==> config.mk <==
export PLATFORM = ihp-sg13g2
export DESIGN_NAME = seq_detector_param
export DESIGN_NICKNAME = d
export VERILOG_FILES = /design/src/rtl/seq_detector_param.sv
export SDC_FILE = /design/constraint.sdc
export NUM_CORES = 1
export LEC_CHECK = 0
export ABC_AREA = 1
export BUFFER_PORTS_ARGS = -buffer_cell sg13g2_buf_2
export CAP_MARGIN = 25
export CORE_UTILIZATION = 50
export CTS_BUF_LIST = sg13g2_buf_16
export DETAILED_ROUTE_END_ITERATION = 8
export GPL_TIMING_DRIVEN = 0
export PLACE_DENSITY = 0.77
export SLEW_MARGIN = 0
export SYNTH_ARGS = -nofsm -noshare
export SYNTH_HDL_FRONTEND = slang
export SYNTH_SLANG_ARGS = --single-unit
==> constraint.sdc <==
create_clock -name Clock -period 1.2 [get_ports Clock]
set_input_delay 0.24 -clock Clock [delete_from_list [all_inputs] [get_ports Clock]]
set_output_delay 0.24 -clock Clock [all_outputs]
set_load 0.01 [all_outputs]
==> src/rtl/seq_detector_param.sv <==
// -----------------------------------------------------------------------------
// seq_detector_param
//
// Parametrised serial pattern detector. The block watches the serial bit `w`,
// qualified by `en`. It pulses `z` for one cycle whenever the last N accepted
// bits equal the pattern register. The pattern can be reloaded at run time.
// Matching is overlapping or non-overlapping, chosen per accepted cycle by
// `overlap`. A saturating counter records how many matches have occurred.
//
// Parameters
//   N        pattern length in bits (N >= 2)
//   PATTERN  pattern loaded by Reset; the MSB is the oldest bit
//   CNT_W    width of the match counter
//
// Ports
//   Clock        in   rising-edge clock for all state
//   Reset        in   synchronous active-high reset
//   en           in   accept `w` this cycle
//   w            in   serial data bit
//   overlap      in   1 = overlapping matches, 0 = non-overlapping
//   load         in   load `pattern_in`; clears the history and the fill count
//   pattern_in   in   new pattern (MSB oldest)
//   clear_count  in   zero the match counter (wins over a same-cycle match)
//   z            out  registered one-cycle match pulse
//   match_count  out  saturating match count
//   pattern      out  current pattern register
// -----------------------------------------------------------------------------
module seq_detector_param #(
    parameter int             N       = 4,
    parameter logic [N-1:0]   PATTERN = N'(4'b1101),
    parameter int             CNT_W   = 8
) (
    input  logic             Clock,
    input  logic             Reset,
    input  logic             en,
    input  logic             w,
    input  logic             overlap,
    input  logic             load,
    input  logic [N-1:0]     pattern_in,
    input  logic             clear_count,
    output logic             z,
    output logic [CNT_W-1:0] match_count,
    output logic [N-1:0]     pattern
);

    localparam int                 FILL_W    = $clog2(N + 1);
    localparam logic [FILL_W-1:0]  FILL_ZERO = FILL_W'(0);
    localparam logic [FILL_W-1:0]  FILL_ONE  = FILL_W'(1);
    localparam logic [FILL_W-1:0]  FILL_FULL = FILL_W'(N);
    localparam logic [CNT_W-1:0]   CNT_ZERO  = CNT_W'(0);
    localparam logic [CNT_W-1:0]   CNT_ONE   = CNT_W'(1);
    localparam logic [CNT_W-1:0]   CNT_MAX   = {CNT_W{1'b1}};
    localparam logic [N-1:0]       HIST_ZERO = N'(0);

    // State registers
    logic [N-1:0]      hist_r;   // last accepted bits, LSB newest
    logic [FILL_W-1:0] fill_r;   // accepted bits counted towards the next match
    logic [N-1:0]      pat_r;
    logic [CNT_W-1:0]  cnt_r;
    logic              z_r;

    // Next-state helpers
    logic              accept_s;
    logic [N-1:0]      hist_next_s;
    logic [FILL_W-1:0] fill_inc_s;
    logic [FILL_W-1:0] fill_next_s;
    logic              match_s;
    logic [CNT_W-1:0]  cnt_next_s;

    // Datapath for one accepted bit: shifted history, saturated fill, match decision
    always_comb begin
        accept_s    = en & ~load;
        hist_next_s = {hist_r[N-2:0], w};

        // The fill count stops at N. A full history stays "full" while
        // overlapping matching is active.
        if (fill_r == FILL_FULL) begin
            fill_inc_s = FILL_FULL;
        end else begin
            fill_inc_s = fill_r + FILL_ONE;
        end

        // Comparing the whole shift register against the pattern catches
        // every occurrence for any input history. A mismatch never forces
        // the history back to idle.
        match_s = accept_s && (fill_inc_s == FILL_FULL) && (hist_next_s == pat_r);

        // A non-overlapping match makes the history unusable for the next
        // match. An overlapping match keeps it, so the pattern's suffix can
        // start the next match.
        if (match_s) begin
            if (overlap) begin
                fill_next_s = FILL_FULL;
            end else begin
                fill_next_s = FILL_ZERO;
            end
        end else begin
            fill_next_s = fill_inc_s;
        end
    end

    // Next match count: clear wins over a same-cycle match, and the count saturates at all-ones
    always_comb begin
        if (clear_count) begin
            cnt_next_s = CNT_ZERO;
        end else if (match_s && (cnt_r != CNT_MAX)) begin
            cnt_next_s = cnt_r + CNT_ONE;
        end else begin
            cnt_next_s = cnt_r;
        end
    end

    // Pattern, history, fill and match-pulse registers; load takes priority over en
    always_ff @(posedge Clock) begin
        if (Reset) begin
            pat_r  <= PATTERN;
            hist_r <= HIST_ZERO;
            fill_r <= FILL_ZERO;
            z_r    <= 1'b0;
        end else if (load) begin
            pat_r  <= pattern_in;
            hist_r <= HIST_ZERO;
            fill_r <= FILL_ZERO;
            z_r    <= 1'b0;
        end else if (en) begin
            pat_r  <= pat_r;
            hist_r <= hist_next_s;
            fill_r <= fill_next_s;
            z_r    <= match_s;
        end else begin
            pat_r  <= pat_r;
            hist_r <= hist_r;
            fill_r <= fill_r;
            z_r    <= 1'b0;
        end
    end

    // Match counter register
    always_ff @(posedge Clock) begin
        if (Reset) begin
            cnt_r <= CNT_ZERO;
        end else begin
            cnt_r <= cnt_next_s;
        end
    end

    assign z           = z_r;
    assign match_count = cnt_r;
    assign pattern     = pat_r;

endmodule

==> results.md, run 1 <==
- Synth Instances: 131
- Util after Layout: 68.9%
- Clock buffer depth: 2
- Synth unique cells: 22
- CP Data Arrival Time: 1160 ps
- Combinational share of power: 4.8%
- First-pass GRT wire length: 5640 µm
- Sw Share: 14.6%
- Hold_buf cts: 0
- Post-Syn Area: 0.00192 mm²
- Worst-path clk slew: 20 ps
- Peak supply drop: 4210 µV
- Vias post-DR: 966
- Nets: 197
- Average vias per placed instance: 5.22
- I/O Pins: 24
- TritonCTS clock tree: done
- Antenna Nets Post-Route: 0
- Drt total wl: 3520 µm
- Worst rel slew slack: 89.3%
- Die Y: 97.0 µm
- Metal4 wire length: 67 µm
- Share of cells above drive strength 1: 22.2%
- DRC Markers: 0
- Minimum clock period: 1140 ps
- Synth-to-Final Area Change: 33.1%
- Initial Utilization: 51.8%
- DR pass1 iterations: 4
- FMAX: 878 MHz
- Max-fanout violation count: 0
- Overflow after GRT: 0
- Die footprint: 0.00941 mm²
- Seq/Total Area, Yosys: 48.4%
- Hold slack: 238 ps
- Site Rows: 16
- Port Buffers: 22
- Setup violators final: 0
- Avg Synthesized Cell Area: 14.7 µm²
- Total of warnings raised by yosys: 1
- FF-to-FF Start: fill_r[0]
- DRT Metal2 WL: 2210 µm
- H-tree depth: 2
- Final slew viol count: 0
- Hold WC Path Type: in -> reg
- Most frequent cells in the layout: 25 x buf_2, 21 x inv_1, 20 x nand2_1
- Lkg Pwr: 88.4 nW
- Synth Register Bits: 19
- Final Hold Fails: 0
- Worst EP required: 1220 ps
- 1st-iter DRT viols: 43
- Clock power share: 45.7%
- Placed cell area: 0.00226 mm²
- Vias in the first global route: 937
- CTS Root Cell: buf_16
- WL Metal3: 1240 µm
- Startpoint types: input pin
- CP Max Fanout: 8
- All-Layer GR Usage: 5.56%
- # Max-Cap Violations: 0
- Initial antenna violation count: 0
- P_sw: 0.000260 W
- Worst-skew pair later-pin latency: 130 ps
- Tap cells: 0
- Sequential power share: 49.5%
- Crit Path Category: in -> reg
- Period utilization: 95.0%
- Crit path launch: load
- Hold Crit Start: load
- Clock sinks: 19
- Clk_skew: 2.40 ps
- Largest net degree at the start of global routing: 9
- Routability-driven placement congestion ratio: 0.454
- Internal: 0.00152 W
- Die W: 97.0 µm
- Inserted Diodes: 0
- Worst setup EP type: flop
- Outcome: finished, final reports clean
- Core Box Area: 0.00372 mm²
- Most common cell after layout, fill and taps aside: buf_2
- Hpwl dp: 2630 µm
- Slew @ Worst Pin: 269 ps
- TritonCTS Buffers: 5
- Pwr Density: 694 mW/mm²
- Drt wl/cell: 19.0 µm
- Final Instance Area: 0.00256 mm²
## metrics by stage
step	total power, W	worst slack [ps]	instances	TNS, ps
final	0.00178	60.4	185	0
after global routing	0.00182	-20.2	185	-20.4
after CTS	0.00179	42.0	179	0
after detailed placement	0.000968	-136	172	-715
after global placement	0.000964	-57.5	171	-242
after floorplan	0.000936	193	149	0
## power groups by stage
| stage | Clock, W | Combinational, W | Sequential (W) |
|---|---|---|---|
| floorplan | 0 | 0.0000518 | 0.000884 |
| CTS | 0.000825 | 0.0000840 | 0.000879 |
| global placement | 0 | 0.0000802 | 0.000884 |
| global route | 0.000846 | 0.0000965 | 0.000880 |
| detailed placement | 0 | 0.0000832 | 0.000884 |
| finish | 0.000812 | 0.0000854 | 0.000879 |
## state kept, by name, indices dropped and copies added, names as in the netlist
signal,flops
pattern,4
hist_r,3
fill_r,3
z,1
match_count,8
## kinds of logic (layout without fill, tap and decap cells)
family          Yosys count  count (layout)  share of synthesized area (%)
other cells               1              19                          0.377
xor+xnor                  6               6                           4.53
simple gates             56              56                           25.0
buf+inv                  22              58                           8.96
flops                    19              19                           48.4
compound gates           27              27                           12.7
## path summary, 6_finish.rpt
| path | endpoint | slack [ps] | depth (start not counted) |
|---|---|---|---|
| worst max register to register | match_count[1] | 100 | 7 |
| worst min register to register | hist_r[2] | 300 | 2 |
| worst min-delay path | pattern[1] | 240 | 2 |
| worst max-delay path | match_count[3] | 60 | 10 |
## worst max-delay path, cell delays in order
cell	delay [ps]
buf_16	60
buf_2	110
nor2_2	80
nand3_1	120
nor2_2	110
nor2b_2	180
buf_2	120
nand3_1	60
nand2_1	50
nor2_1	30
## layer usage
| metal | track usage [%] | vias to the layer above | part of all wire, % |
|---|---|---|---|
| Metal1 | - | 528 | - |
| Metal2 | 16.3 | 419 | 63 |
| Metal3 | 7.22 | 19 | 35 |
| Metal4 | 0 | 0 | 1.9 |
| Metal5 | 0 | - | 0 |
## final cells by class
type | instances | area, µm²
Clock inverter | 1 | 5.44
Timing Repair Buffer | 30 | 270
Sequential cell | 19 | 931
Tie cell | 19 | 138
Inverter | 21 | 127
Buffer | 1 | 45.4
Fill cell | 185 | 1160
Multi-Input combinational cell | 89 | 816
Clock buffer | 5 | 227
## timing repair
action,in CTS,in global routing
gates resized for setup,0,3
setup buffers,1,6
pin swaps,1,1
endpoints found under the setup margin,2,8
## cells in the mapped netlist
library cell,instances,area share (%)
nand4_1,2,1.1
and3_1,1,0.66
tiehi,1,0.38
nor2_1,10,3.8
nor2b_2,2,1.3
nand2_1,21,7.9
inv_8,1,0.94
nor3_1,1,0.47
nor3_2,1,0.85
or2_1,1,0.47
nand2b_1,2,0.94
buf_16,1,2.4
dfrbpq_1,19,48
inv_1,20,5.7
nand3_1,10,4.7
nor2b_1,1,0.47
a21oi_1,17,8.0
xnor2_1,3,2.3
nand2_2,1,0.57
nor2_2,3,1.7
xor2_1,3,2.3
o21ai_1,10,4.7
No activity file was read; power rests on OpenSTA's default activity.
==> run 2: changes to the inputs <==
Settings changed: ABC_AREA 1 to not set, CORE_AREA set to 18 18 81 84, CORE_UTILIZATION 50 to not set, DIE_AREA set to 0 0 99 102, PLACE_DENSITY 0.77 to 0.73.
==> run 2 against run 1 <==
Effect of this change:
- via count down 16%
- final area down 5.2%
- non-clock buffer count up 2
- global-route usage down 0.60 points
- worst setup slack better by 29 ps
- sequential power down 0.8%
- largest cell class unchanged
- largest power group unchanged
- highest routed layer unchanged
==> results.md, run 2 <==
- Crit Path Category: reg -> reg
- Clock sinks: 19 (unchanged)
- Max reg flops: 8 (unchanged)
- Combinational share of power: 3.9% (-0.9 points)
- Sequential power share: 49.8% (+0.3 points)
- Share of cells above drive strength 1: 23.3% (+1.1 points)
- Pwr Density: 722 mW/mm² (+4.0%)
- Die Y: 102 µm (+5.1%)
- P_sw: 0.000244 W (-6.4%)
- Vias post-DR: 813 (-16%)
- Site Rows: 17 (+1)
- Outcome: finished, final reports clean
- CTS Root Cell: buf_16
- DRC Markers: 0 (unchanged)
- Hold WC Path Type: in -> reg
- First-pass GRT wire length: 5280 µm (-6.4%)
- Worst path bufs/invs: 1 (-2)
- Synth unique cells: 25 (+14%)
- Worst Hold Path Cells: 2 (unchanged)
- Hpwl dp: 2440 µm (-7.4%)
- I/O Pins: 24 (unchanged)
- Final slew viol count: 0 (unchanged)
- Slew @ Worst Pin: 200 ps (-68.8 ps)
- Routability-driven placement congestion ratio: 0.527 (+16%)
- Critical Path, Cell by Cell: and3_1 -> and3_1 -> nor4_2 -> buf_2 -> nand3_1 -> mux2_1
- Average vias per placed instance: 5.11 (-2.1%)
- All-Layer GR Usage: 4.96% (-0.60 points)
- Worst EP required: 1220 ps (about the same)
- Largest net degree at the start of global routing: 9 (unchanged)
- Reg2reg setup slack: 90 ps (about the same)
- CP Data Arrival Time: 1130 ps (-30 ps)
- Internal: 0.00151 W (-0.59%)
- Core Box Area: 0.00401 mm² (+7.9%)
- H-tree depth: 2 (unchanged)
- Antenna Nets Post-Route: 0 (unchanged)
- Multi-input gate area: 826 µm² (+1.1%)
- Slowest library cell on the worst path: dfrbpq_1
- CP Max Fanout: 7 (-1)
- Startpoint types: flop
- R2R depth: 6 (-1)
- Seq/Total Area, Yosys: 51.5% (+3.1 points)
- Critical register-to-register path endpoint: match_count[4]
- Most frequent cells in the layout: 24 x buf_2, 19 x tiehi, 13 x dfrbpq_1
- Hold EP: pattern[1]
- Drt wl/cell: 19.8 µm (+4.2%)
- Total of warnings raised by yosys: 1 (unchanged)
- Die W: 99 µm (+2.0%)
- Final Hold Fails: 0 (unchanged)
- Worst setup EP type: flop
- Sw Share: 13.9% (-0.73 points)
- Vias in the first global route: 869 (-7.3%)
- Synth Instances: 107 (-18%)
- Dpl cells: 149 (-13%)
- Nets: 171 (-13%)
- Most instantiated cells after synthesis: 19 x dfrbpq_1, 10 x a21oi_1, 9 x nor2_1
- Worst-path clk slew: 20 ps (about the same)
- Initial Utilization: 45.1% (-6.7 points)
- Post-Syn Area: 0.00181 mm² (-6.0%)
- Hold_buf cts: 0 (unchanged)
- TritonCTS clock tree: done
- Drt total wl: 3150 µm (-10%)
- Period utilization: 92.5% (-2.4 points)
- Peak supply drop: 9140 µV (+120%)
- TritonCTS Buffers: 5 (unchanged)
- Minimum clock period: 1110 ps (-29.1 ps)
- Final Instance Area: 0.00243 mm² (-5.2%)
- Critical Path Most Common Cell: and3_1
- CP delay by family, top: simple AND/OR/NAND/NOR gates
- Slowest Stage Delay on Critical Path: 210 ps (+30 ps)
- Synth Flop Type: dfrbpq_1
- Avg Synthesized Cell Area: 16.9 µm² (+15%)
- Die footprint: 0.0101 mm² (+7.3%)
- Non-filler instance count after layout: 159 (-14%)
- Hold Crit Start: Reset
- Most numerous cell in the Yosys netlist: dfrbpq_1
- Post-synth top area share: 51.5% (+3.1 points)
- Max-fanout violation count: 0 (unchanged)
- Tap cells: 0 (unchanged)
- Clk_skew: 0.938 ps (-1.46 ps)
- Synth Register Bits: 19 (unchanged)
- Placed cell area: 0.00215 mm² (-4.7%)
- Synth-to-Final Area Change: 34.2%
- Port Buffers: 23 (+4.5%)
- Worst rel slew slack: 92.0% (+2.7 points)
- FMAX: 901 MHz (+2.6%)
- Largest area contributor in the netlist: dfrbpq_1
- Inserted Diodes: 0 (unchanged)
- Clock power share: 46.3% (+0.6 points)
- 1st-iter DRT viols: 27 (-37%)
- Setup_tns: 0 ps (unchanged)
- Most common cell after layout, fill and taps aside: buf_2
- Lkg Pwr: 110 nW (+24%)
- Initial antenna violation count: 0 (unchanged)
- Clock buffer depth: 2 (unchanged)
- Setup violators final: 0 (unchanged)
- Fill count: 232 (+25%)
- FF-to-FF Start: match_count[1]
- Flip-flop and latch area: 942 µm² (+1.2%)
- Synth top area cells: dfrbpq_1 52%, a21oi_1 5.0%, mux2_1 4.0%
- # Max-Cap Violations: 0 (unchanged)
- Overflow after GRT: 0 (unchanged)
- Worst-skew pair later-pin latency: 130 ps (about the same)
- DR pass1 iterations: 4 (unchanged)
## run 2: changes by cell type after synthesis, moves of 6 or more
| cell | before | now |
|---|---|---|
| nand2b_1 | 2 | 8 |
| a21oi_1 | 17 | 10 |
| inv_1 | 20 | 1 |
| o21ai_1 | 10 | 3 |
| nand2_1 | 21 | 8 |
## run 2: metal layers
layer	vias to the layer above	wire length, µm	track usage [%]
Metal1	462	-	-
Metal2	340	1700	12.5
Metal3	11	1370	7.80
Metal4	0	78	0
Metal5	-	0	0
## run 2: repair_timing
| item | in CTS | in global routing |
|---|---|---|
| endpoints found under the setup margin | 0 | 7 |
| resized for setup | 0 | 6 |
| setup buffers | 0 | 6 |
| hold endpoints to repair | 0 | 0 |
## run 2: cells by family after synthesis
| logic type | share of synthesized area, % |
|---|---|
| buf+inv | 2.41 |
| compound gates | 7.13 |
| xor+xnor | 5.62 |
| simple gates | 28.9 |
| other cells | 0.402 |
| mux | 4.02 |
| flops | 51.5 |
## run 2: per-stage QoR
| step | setup slack, ps | hold slack, ps | total power [W] | utilization [%] |
|---|---|---|---|---|
| 2_1_floorplan | 96.2 | 290 | 0.000911 | - |
| 3_3_place_gp | -43.6 | 306 | 0.000936 | 53.5 |
| 6_report | 89.5 | 274 | 0.00175 | 60.5 |
| 4_1_cts | 5.86 | 267 | 0.00176 | 59.5 |
| 3_5_place_dp | -52.9 | 317 | 0.000940 | 53.7 |
| 5_1_grt | -26.8 | 279 | 0.00180 | 60.5 |
## run 2: final cells by class
cell class	instances	area share, %
clock buffer	5	9.35
timing repair buffer	30	10.8
multi-input combinational	81	34.0
buffer	3	0.898
sequential	19	38.8
inverter	1	0.224
tie	19	5.68
clock inverter	1	0.224
## run 2: power groups by stage
| stage | combinational, W | sequential (W) | clock (W) |
|---|---|---|---|
| floorplan | 0.0000371 | 0.000874 | 0 |
| global placement | 0.0000623 | 0.000874 | 0 |
| detailed placement | 0.0000651 | 0.000875 | 0 |
| CTS | 0.0000653 | 0.000869 | 0.000824 |
| global route | 0.0000792 | 0.000873 | 0.000848 |
| finish | 0.0000692 | 0.000872 | 0.000810 |
## run 2: how the worst max path moves through the flow
stage | from | endpoint | slack [ps] | cells after the start
after floorplan | w | match_count[4] | 100 | 5
after CTS | hist_r[0] | match_count[4] | 6 | 5
final | match_count[1] | match_count[4] | 90 | 6
after detailed placement | w | match_count[4] | -50 | 6
after global routing | hist_r[0] | match_count[4] | -30 | 7
after global placement | w | match_count[4] | -40 | 6
==> run 3: changes to the inputs <==
Settings changed: CELL_PAD_IN_SITES_DETAIL_PLACEMENT set to 1, CELL_PAD_IN_SITES_GLOBAL_PLACEMENT set to 1, CORE_AREA 18 18 81 84 to not set, CORE_UTILIZATION set to 42, DIE_AREA 0 0 99 102 to not set, PLACE_DENSITY 0.73 to 0.81.
==> run 3 against run 2 <==
Effect of this change:
- global-route usage rose by 0.25 points
- hold slack got worse by 3.5 ps
- clock power barely moved
- clock skew rose by 0.86 ps
- via count did not move
- first-iteration DRC count rose to 2.7 times the previous value
- core utilization rose by 1.4 points
- combinational power fell by 2%
- largest cell class unchanged
- highest routed layer is now Metal5
==> results.md, run 3 (synthesis gave the netlist of run 2 again) <==
- 1st-iter DRT viols: 73 (+170%)
- Synth-to-Final Area Change: 35.1%
- Sequential power share: 49.8% (about the same)
- Setup_tns: 0 ps (unchanged)
- Outcome: finished, final reports clean
- Minimum clock period: 1110 ps (+4.29 ps)
- Final Hold Fails: 0 (unchanged)
- Hold_buf cts: 0 (unchanged)
- Final worst slack: 85.2 ps (-4.29 ps)
- Die Y: 101 µm (-1.4%)
- First-pass GRT wire length: 5330 µm (+0.97%)
- Worst setup EP type: flop
- All-Layer GR Usage: 5.22% (+0.25 points)
- Slew @ Worst Pin: 193 ps (-7.55 ps)
- Clock sinks: 19 (unchanged)
- Inserted Diodes: 0 (unchanged)
- Sw Share: 13.9% (-0.026 points)
- Clock buffer depth: 2 (unchanged)
- Hpwl dp: 2610 µm (+7.2%)
- CP Data Arrival Time: 1130 ps (about the same)
- Initial Utilization: 45.8% (+0.70 points)
- Antenna Nets Post-Route: 0 (unchanged)
- Worst Hold Path Cells: 2 (unchanged)
- Share of cells above drive strength 1: 23.6% (+0.33 points)
- Vias post-DR: 813 (unchanged)
- Critical register-to-register path endpoint: match_count[4]
- Startpoint types: flop
- Hold EP: pattern[1]
- Worst-path clk slew: 20 ps (about the same)
- Initial antenna violation count: 0 (unchanged)
- TritonCTS Buffers: 5 (unchanged)
- Hold Crit Start: Reset
- Crit Path Category: reg -> reg
- Final Instance Area: 0.00244 mm² (+0.67%)
- DRC Markers: 0 (unchanged)
- Setup violators final: 0 (unchanged)
- Die W: 101 µm (+1.6%)
- Overflow after GRT: 0 (unchanged)
- Nets: 173 (+1.2%)
- Util after Layout: 61.9% (+1.4 points)
- H-tree depth: 2 (unchanged)
- Routability-driven placement congestion ratio: 0.515 (-2.4%)
- Max reg flops: 8 (unchanged)
- R2R depth: 6 (unchanged)
- Peak supply drop: 3020 µV (-67%)
- Internal: 0.00151 W (about the same)
- CP Max Fanout: 7 (unchanged)
- Placed cell area: 0.00215 mm² (unchanged)
- Tap cells: 0 (unchanged)
- Max-fanout violation count: 0 (unchanged)
- Drt total wl: 3370 µm (+7.0%)
- Final slew viol count: 0 (unchanged)
- Period utilization: 92.9% (+0.36 points)
- Clock power share: 46.3% (about the same)
- Combinational share of power: 3.9% (about the same)
- TritonCTS clock tree: done
- Worst rel slew slack: 92.3% (+0.30 points)
- Drt wl/cell: 20.9 µm (+5.7%)
- Clk_skew: 1.79 ps (+0.856 ps)
- Average vias per placed instance: 5.05 (-1.2%)
- DR pass1 iterations: 4 (unchanged)
- Site Rows: 16 (-1)
- Die footprint: 0.0101 mm² (+0.21%)
- Worst-skew pair later-pin latency: 130 ps (about the same)
- FF-to-FF Start: match_count[0]
- FMAX: 897 MHz (-0.38%)
- Port Buffers: 23 (unchanged)
- Vias in the first global route: 847 (-2.5%)
- Most frequent cells in the layout: 24 x buf_2, 19 x tiehi, 12 x dfrbpq_1
- Worst EP required: 1220 ps (about the same)
- Largest net degree at the start of global routing: 9 (unchanged)
- Most common cell after layout, fill and taps aside: buf_2
- Crit path launch: match_count[0]
- Dpl ws: -128 ps (-75.4 ps)
- Hold WC Path Type: in -> reg
- Pwr Density: 717 mW/mm² (-0.74%)
- Lkg Pwr: 93.7 nW (-15%)
- P_sw: 0.000243 W (-0.26%)
- I/O Pins: 24 (unchanged)
- Reg2reg setup slack: 90 ps (about the same)
- Core Box Area: 0.00395 mm² (-1.5%)
- # Max-Cap Violations: 0 (unchanged)
- Pwr Total: 0.00175 W (about the same)
- CTS Root Cell: buf_16
-- run 3: how the worst max path moves through the flow --
stage / end / slack, ps / cells past startpoint
global route: match_count[4] / -20 / 7
detailed placement: match_count[4] / -130 / 6
floorplan: match_count[4] / 100 / 5
finish: match_count[4] / 90 / 6
CTS: match_count[2] / 20 / 6
global placement: match_count[4] / -100 / 6
-- run 3: power groups by stage --
stage	combinational, W	sequential [W]	clock [W]
2_1_floorplan	0.0000371	0.000874	0
3_3_place_gp	0.0000628	0.000874	0
3_5_place_dp	0.0000658	0.000874	0
4_1_cts	0.0000659	0.000869	0.000829
5_1_grt	0.0000764	0.000873	0.000859
6_report	0.0000676	0.000872	0.000810
-- run 3: area by class of cell --
type                    count  area [µm²]
fillers                   263        1510
flip-flops and latches     19         943
multi-input cells          81         826
repair buffers             32         276
clock buffers               5         227
tie cells                  19         138
plain buffers               3        21.8
clock inverters             1        5.44
inverters                   1        5.44
-- run 3: per-stage QoR --
step | std cells | hold WS, ps
after detailed placement | 149 | 315
after floorplan | 125 | 290
after CTS | 157 | 266
final | 161 | 271
after global placement | 148 | 303
after global routing | 161 | 274
-- run 3: worst max-delay path, cell delays in order, from the launching register on --
cell and delay [ps]:
dfrbpq_1 220, and3_1 160, and3_1 110, nor4_2 130, buf_2 130, nand3_1 100, mux2_1 150
-- run 3: repair_timing --
item	4_1_cts	5_1_grt
pin swaps	1	3
hold endpoints to repair	0	0
resized for setup	0	7
setup buffers	2	6
endpoints found under the setup margin	2	6
-- run 3: metal layers --
| metal | part of all wire, % | vias to the layer above | routed length (µm) | GRT usage, % |
|---|---|---|---|---|
| Metal1 | - | 466 | - | - |
| Metal2 | 56 | 332 | 1880 | 13.3 |
| Metal3 | 43 | 13 | 1440 | 8.18 |
| Metal4 | 1.6 | 2 | 53 | 0 |
| Metal5 | 0.18 | - | 6 | 0 |
